## src/rtl/keccak_pkg.sv

```systemverilog
// Shared types and constants for the keccak nonce scheduler.
//   NONCE_W / HASH_W : nonce and hash widths
//   state_e          : scheduler FSM encoding
//   tag_t            : in-flight tag {epoch, nonce}
//   hit()            : hash <= target, 256-bit unsigned
package keccak_pkg;
  localparam int NONCE_W = 32;
  localparam int HASH_W  = 256;

  typedef enum logic [1:0] {S_IDLE, S_RUN, S_DRAIN} state_e;

  typedef struct packed {
    logic               epoch;
    logic [NONCE_W-1:0] nonce;
  } tag_t;

  function automatic logic hit(input logic [HASH_W-1:0] hash,
                               input logic [HASH_W-1:0] target);
    return hash <= target;
  endfunction
endpackage

```

## src/rtl/keccak_tag_fifo.sv

```systemverilog
// In-order tag FIFO for in-flight hasher requests.
//   clk, rst_n         : clock, async active-low reset
//   push_i / wdata_i   : enqueue a tag (ignored when full)
//   pop_i  / rdata_o   : dequeue; rdata_o shows the head (show-ahead)
//   full_o / empty_o   : fill flags
//   level_o            : current occupancy
module keccak_tag_fifo
  import keccak_pkg::*;
#(
  parameter int DEPTH = 32
) (
  input  logic                   clk,
  input  logic                   rst_n,
  input  logic                   push_i,
  input  tag_t                   wdata_i,
  input  logic                   pop_i,
  output tag_t                   rdata_o,
  output logic                   full_o,
  output logic                   empty_o,
  output logic [$clog2(DEPTH):0] level_o
);
  localparam int AW = $clog2(DEPTH);

  tag_t        mem_q [DEPTH];
  logic [AW:0] wptr_q, rptr_q;
  logic        do_push, do_pop;

  // Pointers carry one extra wrap bit so full and empty are distinguishable.
  assign level_o = wptr_q - rptr_q;
  assign empty_o = (wptr_q == rptr_q);
  assign full_o  = (wptr_q[AW] != rptr_q[AW]) && (wptr_q[AW-1:0] == rptr_q[AW-1:0]);
  assign do_push = push_i && !full_o;
  assign do_pop  = pop_i && !empty_o;
  assign rdata_o = mem_q[rptr_q[AW-1:0]];

  always_ff @(posedge clk) begin
    if (do_push) mem_q[wptr_q[AW-1:0]] <= wdata_i;
  end

  always_ff @(posedge clk or negedge rst_n) begin
    if (!rst_n) begin
      wptr_q <= '0;
      rptr_q <= '0;
    end else begin
      if (do_push) wptr_q <= wptr_q + 1'b1;
      if (do_pop)  rptr_q <= rptr_q + 1'b1;
    end
  end
endmodule

```

## src/rtl/keccak_nonce_scheduler.sv

```systemverilog
// Mining sequencer in front of one keccak_hasher.
// Splices an incrementing nonce into the latched header, issues one hasher
// read per THROUGHPUT clocks, tracks in-flight nonces in issue order and
// reports hashes that are <= target.
//   clk, rst_n                      : clock, async active-low reset
//   work_data/work_target/work_load : host work interface (load strobe restarts)
//   hash_in/hash_read               : registered request to the hasher
//   hash_out/hash_write             : hasher result, in issue order
//   result_nonce/result_valid/ack   : hit report, held until acked
//   result_drop                     : pulse, a hit was lost while one was pending
//   busy, nonce_wrapped             : status
module keccak_nonce_scheduler
  import keccak_pkg::*;
#(
  parameter int WIDTH      = 640,
  parameter int NONCE_LSB  = 608,
  parameter int THROUGHPUT = 1,
  parameter int INFLIGHT   = 32
) (
  input  logic               clk,
  input  logic               rst_n,
  input  logic [WIDTH-1:0]   work_data,
  input  logic [HASH_W-1:0]  work_target,
  input  logic               work_load,
  output logic [WIDTH-1:0]   hash_in,
  output logic               hash_read,
  input  logic [HASH_W-1:0]  hash_out,
  input  logic               hash_write,
  output logic [NONCE_W-1:0] result_nonce,
  output logic               result_valid,
  input  logic               result_ack,
  output logic               result_drop,
  output logic               busy,
  output logic               nonce_wrapped
);
  localparam int CNT_W = (THROUGHPUT > 1) ? $clog2(THROUGHPUT) : 1;
  localparam int LVL_W = $clog2(INFLIGHT) + 1;
  localparam logic [CNT_W-1:0] CNT_MAX = CNT_W'(THROUGHPUT - 1);
  localparam logic [CNT_W-1:0] CNT_NXT = (THROUGHPUT > 1) ? CNT_W'(1) : '0;

  state_e               state_q, state_d;
  logic [WIDTH-1:0]     hdr_q, hdr_d;
  logic [HASH_W-1:0]    target_q, target_d;
  logic [NONCE_W-1:0]   nonce_q, nonce_d;
  logic                 epoch_q, epoch_d;
  logic [CNT_W-1:0]     cnt_q, cnt_d;
  logic [WIDTH-1:0]     hash_in_q, hash_in_d;
  logic                 hash_read_q, hash_read_d;
  logic                 wrapped_q, wrapped_d;
  logic                 res_valid_q, res_valid_d;
  logic [NONCE_W-1:0]   res_nonce_q, res_nonce_d;
  logic                 drop_q, drop_d;

  // Issue context: a load takes effect in the same cycle so the first read
  // leaves on the cycle right after work_load.
  logic                 run_eff, epoch_eff;
  logic [NONCE_W-1:0]   nonce_eff;
  logic [CNT_W-1:0]     cnt_eff;
  logic [WIDTH-1:0]     hdr_eff;

  logic                 push, pop, full, empty, hit_w;
  logic [LVL_W-1:0]     level;
  tag_t                 wtag, rtag;

  keccak_tag_fifo #(.DEPTH(INFLIGHT)) u_fifo (
    .clk    (clk),
    .rst_n  (rst_n),
    .push_i (push),
    .wdata_i(wtag),
    .pop_i  (pop),
    .rdata_o(rtag),
    .full_o (full),
    .empty_o(empty),
    .level_o(level)
  );

  assign pop   = hash_write && !empty;
  // Pops are judged against the pre-load epoch/target even when work_load coincides.
  assign hit_w = pop && (rtag.epoch == epoch_q) && hit(hash_out, target_q);
  assign wtag  = '{epoch: epoch_eff, nonce: nonce_eff};

  always_comb begin
    state_d     = state_q;
    hdr_d       = hdr_q;
    target_d    = target_q;
    epoch_d     = epoch_q;
    hash_in_d   = hash_in_q;
    hash_read_d = 1'b0;
    wrapped_d   = 1'b0;
    push        = 1'b0;
    run_eff     = (state_q == S_RUN);
    nonce_eff   = nonce_q;
    cnt_eff     = cnt_q;
    epoch_eff   = epoch_q;
    hdr_eff     = hdr_q;

    if (work_load) begin
      hdr_d     = work_data;
      target_d  = work_target;
      epoch_d   = ~epoch_q;
      state_d   = S_RUN;
      run_eff   = 1'b1;
      nonce_eff = work_data[NONCE_LSB +: NONCE_W];
      cnt_eff   = '0;
      epoch_eff = ~epoch_q;
      hdr_eff   = work_data;
    end

    nonce_d = nonce_eff;
    cnt_d   = cnt_eff;

    if (run_eff) begin
      if (cnt_eff == '0) begin
        // Full FIFO stalls with the counter parked at 0.
        if (!full) begin
          push        = 1'b1;
          hash_read_d = 1'b1;
          hash_in_d   = hdr_eff;
          hash_in_d[NONCE_LSB +: NONCE_W] = nonce_eff;
          nonce_d     = nonce_eff + 1'b1;
          cnt_d       = CNT_NXT;
          if (nonce_eff == '1) begin
            wrapped_d = 1'b1;
            state_d   = S_DRAIN;
          end
        end
      end else begin
        cnt_d = (cnt_eff == CNT_MAX) ? '0 : cnt_eff + 1'b1;
      end
    end else if (state_q == S_DRAIN && (empty || (level == LVL_W'(1) && pop))) begin
      // Leave DRAIN on the edge that pops the last tag.
      state_d = S_IDLE;
    end
  end

  always_comb begin
    res_valid_d = res_valid_q;
    res_nonce_d = res_nonce_q;
    drop_d      = 1'b0;
    if (hit_w) begin
      if (!res_valid_q || result_ack) begin
        res_valid_d = 1'b1;
        res_nonce_d = rtag.nonce;
      end else begin
        drop_d = 1'b1;
      end
    end else if (result_ack) begin
      res_valid_d = 1'b0;
    end
  end

  always_ff @(posedge clk or negedge rst_n) begin
    if (!rst_n) begin
      state_q     <= S_IDLE;
      hdr_q       <= '0;
      target_q    <= '0;
      nonce_q     <= '0;
      epoch_q     <= 1'b0;
      cnt_q       <= '0;
      hash_in_q   <= '0;
      hash_read_q <= 1'b0;
      wrapped_q   <= 1'b0;
      res_valid_q <= 1'b0;
      res_nonce_q <= '0;
      drop_q      <= 1'b0;
    end else begin
      state_q     <= state_d;
      hdr_q       <= hdr_d;
      target_q    <= target_d;
      nonce_q     <= nonce_d;
      epoch_q     <= epoch_d;
      cnt_q       <= cnt_d;
      hash_in_q   <= hash_in_d;
      hash_read_q <= hash_read_d;
      wrapped_q   <= wrapped_d;
      res_valid_q <= res_valid_d;
      res_nonce_q <= res_nonce_d;
      drop_q      <= drop_d;
    end
  end

  assign hash_in       = hash_in_q;
  assign hash_read     = hash_read_q;
  assign nonce_wrapped = wrapped_q;
  assign result_valid  = res_valid_q;
  assign result_nonce  = res_nonce_q;
  assign result_drop   = drop_q;
  assign busy          = (state_q != S_IDLE) || !empty;
endmodule
```

## config.mk

```make
export PLATFORM = asap7
export DESIGN_NAME = keccak_nonce_scheduler
export DESIGN_NICKNAME = d
export VERILOG_FILES = /design/src/rtl/keccak_pkg.sv /design/src/rtl/keccak_tag_fifo.sv /design/src/rtl/keccak_nonce_scheduler.sv
export SDC_FILE = /design/constraint.sdc
export NUM_CORES = 2
export LEC_CHECK = 0
export BUFFER_PORTS_ARGS = -buffer_cell BUFx2_ASAP7_75t_R
export CAP_MARGIN = 5
export CORE_MARGIN = 1
export CORE_UTILIZATION = 44
export CORNER = TC
export CTS_BUF_LIST = BUFx4_ASAP7_75t_R
export DETAILED_ROUTE_END_ITERATION = 8
export PLACE_DENSITY_LB_ADDON = 0.3
export SLEW_MARGIN = 20
export SYNTH_ARGS = -nofsm -noshare
export SYNTH_HDL_FRONTEND = slang
export SYNTH_HIERARCHICAL = 1
export SYNTH_MINIMUM_KEEP_SIZE = 0
export SYNTH_SLANG_ARGS = --single-unit
```

## constraint.sdc

```tcl
# times in ps, capacitances in fF
create_clock -name clk -period 795 [get_ports clk]
set_input_delay 79.5 -clock clk [delete_from_list [all_inputs] [get_ports clk]]
set_output_delay 79.5 -clock clk [all_outputs]
set_load 5 [all_outputs]
```

==> impl_results.md <==
* Status: complete, no violations
* Vias in the first global route at 127000
* Worst setup endpoint: u_fifo/mem_q[3][6]
* Yosys warns at 33
* Crit path kind: register to register
* Setup crit end kind: register
* Routed length on M2 at 18900 µm
* Crit path launch type: register
* GRT overflow at 0
* Hold depth at 7
* Worst Path Required at 948 ps
* Clock Latency Late Sink at 180 ps
* Minimum clock period at 702 ps
* Clock sink count at 2644
* RR Startpoint: u_fifo/wptr_q[2]
* M3 WL post-DR at 33700 µm
* VDD IR max at 4390 µV
* Design Area, Final at 0.00239 mm²
* H-tree depth at 5
* Syn-to-layout area delta at 35.3%
* Synthesized area at 0.00177 mm²
* Vias at 166000
* Dpl cell area at 0.00194 mm²
* # hold bufs at CTS at 3305
* Vias/cell at 7.71
* #FFs+latches synth at 2644
* First-pass GRT wire length at 87700 µm
* P_leak at 1770 nW
* Synth area leader: DFFASRHQNx1
* TritonCTS clock tree: built
* Antenna-violating nets left at 0
* Register area share after synthesis at 51.5%
* Post-Route Utilization at 59.7%
* Worst slew margin at 8.02%
* RSZ-0062 raised after global routing: false
* Max Slew Vio Count at 0
* CTS Buf Count at 456
* I/O pin count at 1834
* CP Data Arrival Time at 855 ps
* FP Rows at 234
* Least-Margin Pin Slew at 294 ps
* Hold Vio Cnt, Final at 0
* Top cell type's share of synthesized area at 34.1%
* Worst r2r dst: u_fifo/mem_q[3][6]
* Post-synth cell types at 56
* Setup TNS at 0 ps
* Worst Setup SP: u_fifo/wptr_q[2]
* Clock-pin slew on the worst setup and hold paths at 19 ps
* Worst r2r path cells at 12
* R2r setup slk at 93 ps
* Ant. Diodes at 0
* Main flop type after synthesis: DFFASRHQNx1
* Wire per inst at 3.38 µm
* Clk_skew at 26.6 ps
* Total power divided by cell area at 6940 mW/mm²
* Initial Util at 44.1%
* Routability cong. at 0.696
* Final Setup Violations at 0
* Post-CTS Setup Inserts at 0
* Final Net Count at 21600
* Top cell types by occurrence after synthesis: 1685 x AO21x1, 1588 x DFFASRHQNx1, 1533 x NAND2x1
* Die Ht at 65.3 µm
* Remaining DRCs at 0
* Count of input and output buffers at 1833
* Core area at 0.00400 mm²
* Mean area per synthesized cell at 0.142 µm²
* 1st-pass router iterations at 7
* Largest fanout on the critical path at 49
* Die area at 0.00427 mm²
* Pin count of the biggest net entering global routing at 194
* CTS root buffer: BUFx4
* FFs w/ async S/R, synth at 60.1%
* # Max-Cap Violations at 0
* Tcrit/Tclk final at 88.3%
* M4 routed WL at 13400 µm
* Post-DP HPWL at 43700 µm
* Most common cell in the netlist: AO21x1
* Share of cells above drive strength 1 at 50.4%
* GRT Total Usage at 17.2%
* Cells after Synth at 12400
* Clock Path Buffers at 4
* Worst hold path type: input port to register
* Chip Width at 65.3 µm
* Max Clk Rate at 1420 MHz
* Initial DRC count at 4606
* Area contributors post-synth: DFFASRHQNx1 34%, DFFHQNx1 17%, AO21x1 8.3%, NAND2x1 7.6%, OA21x2 5.9%
* WL final at 72600 µm
## how the worst min path moves through the flow
stage | slack (ps) | end | startpoint
2_1_floorplan | 50 | u_fifo/mem_q[17][32] | u_fifo/mem_q[17][32]
3_3_place_gp | 55 | u_fifo/mem_q[17][32] | u_fifo/mem_q[17][32]
3_5_place_dp | 55 | u_fifo/mem_q[17][32] | u_fifo/mem_q[17][32]
4_1_cts | -55 | target_q[6] | work_target[6]
5_1_grt | -3 | target_q[201] | work_target[201]
6_report | 16 | target_q[201] | work_target[201]
## cells by family (layout without fill, tap and decap cells)
family | Yosys count | count (layout) | synth area share, %
buf+inv | 2181 | 8975 | 7.16
xor+xnor | 232 | 232 | 2.12
compound gates | 3510 | 3510 | 19.8
simple gates | 3785 | 3785 | 18.9
flops | 2644 | 2644 | 51.5
other cells | 2 | 1588 | 0.00496
fa+ha+maj | 55 | 55 | 0.417
## layout make-up
cell class / count / area (µm²)
Tap cell: 704 / 20.5
Tie cell: 1588 / 69.5
Inverter: 1232 / 54.3
Sequential cell: 2644 / 910
Clock buffer: 676 / 69.0
Clock inverter: 86 / 7.03
Fill cell: 17800 / 1610
Multi-Input combinational cell: 7582 / 729
Timing Repair Buffer: 6981 / 529
## power by group
group / internal, mW / switching [mW] / total (mW)
clock network: 1.53 / 1.56 / 3.09
logic: 3.54 / 3.60 / 7.14
registers: 5.59 / 0.762 / 6.35
total: 10.7 / 5.92 / 16.6
## metal layers
layer	share of wire, %	GRT usage (%)
M2	26	35.5
M3	46	33.9
M4	18	9.43
M5	8.4	6.35
M6	0.42	0.0689
M7	0.11	0
## worst max-delay path: stages, from the launching register on
cell and delay (ps):
DFFASRHQNx1 96, XNOR2x1 40, AND3x2 29, NAND3x2 22
INVx3 19, OR3x2 58, INVx4 56, INVx1 47
OR3x1 50, OR3x1 85, BUFx6f 51, NAND2x1 30
OA21x2 26
## metrics by stage
| stage | setup WS [ps] | cells | power (mW) | hold WS [ps] |
|---|---|---|---|---|
| final | 92.6 | 21500 | 16.6 | 16.3 |
| after global placement | 135 | 15700 | 12.8 | 55.1 |
| after CTS | 114 | 19800 | 16.1 | -55.4 |
| after detailed placement | 119 | 15700 | 12.8 | 54.7 |
| after floorplan | 242 | 14000 | 11.7 | 50.3 |
| after global routing | 78.3 | 21500 | 17.0 | -2.97 |
## placed cells by master, fill, tap and decap left out, types with 11 or more instances in the layout
cell	count
AND3x1	263
BUFx2	6779
BUFx3	101
BUFx6f	40
AO22x1	49
OR3x1	303
BUFx24	29
INVx1	1224
AO221x1	30
BUFx4	676
AND5x1	16
DFFASRHQNx1	1588
NOR2x1	837
XOR2x2	184
BUFx10	20
OR2x2	51
INVx2	70
OA21x2	1028
OAI21x1	11
XNOR2x2	31
AO21x1	1685
MAJx2	53
AND2x2	703
AO33x2	65
XOR2x1	13
TIEHIx1	1588
DFFHQNx1	1056
AND4x1	50
NAND2x1	1533
OA211x2	596
## flip-flops by register name (all words and copies together) (netlist names)
name           flops
u_fifo/mem_q    1056
hash_in          640
hdr_q            608
target_q         256
nonce_q           32
result_nonce      32
u_fifo/rptr_q      6
u_fifo/wptr_q      6
state_q            2
cnt_q              1
epoch_q            1
hash_read          1
nonce_wrapped      1
result_drop        1
result_valid       1
No activity file was read; power rests on OpenSTA's default activity.
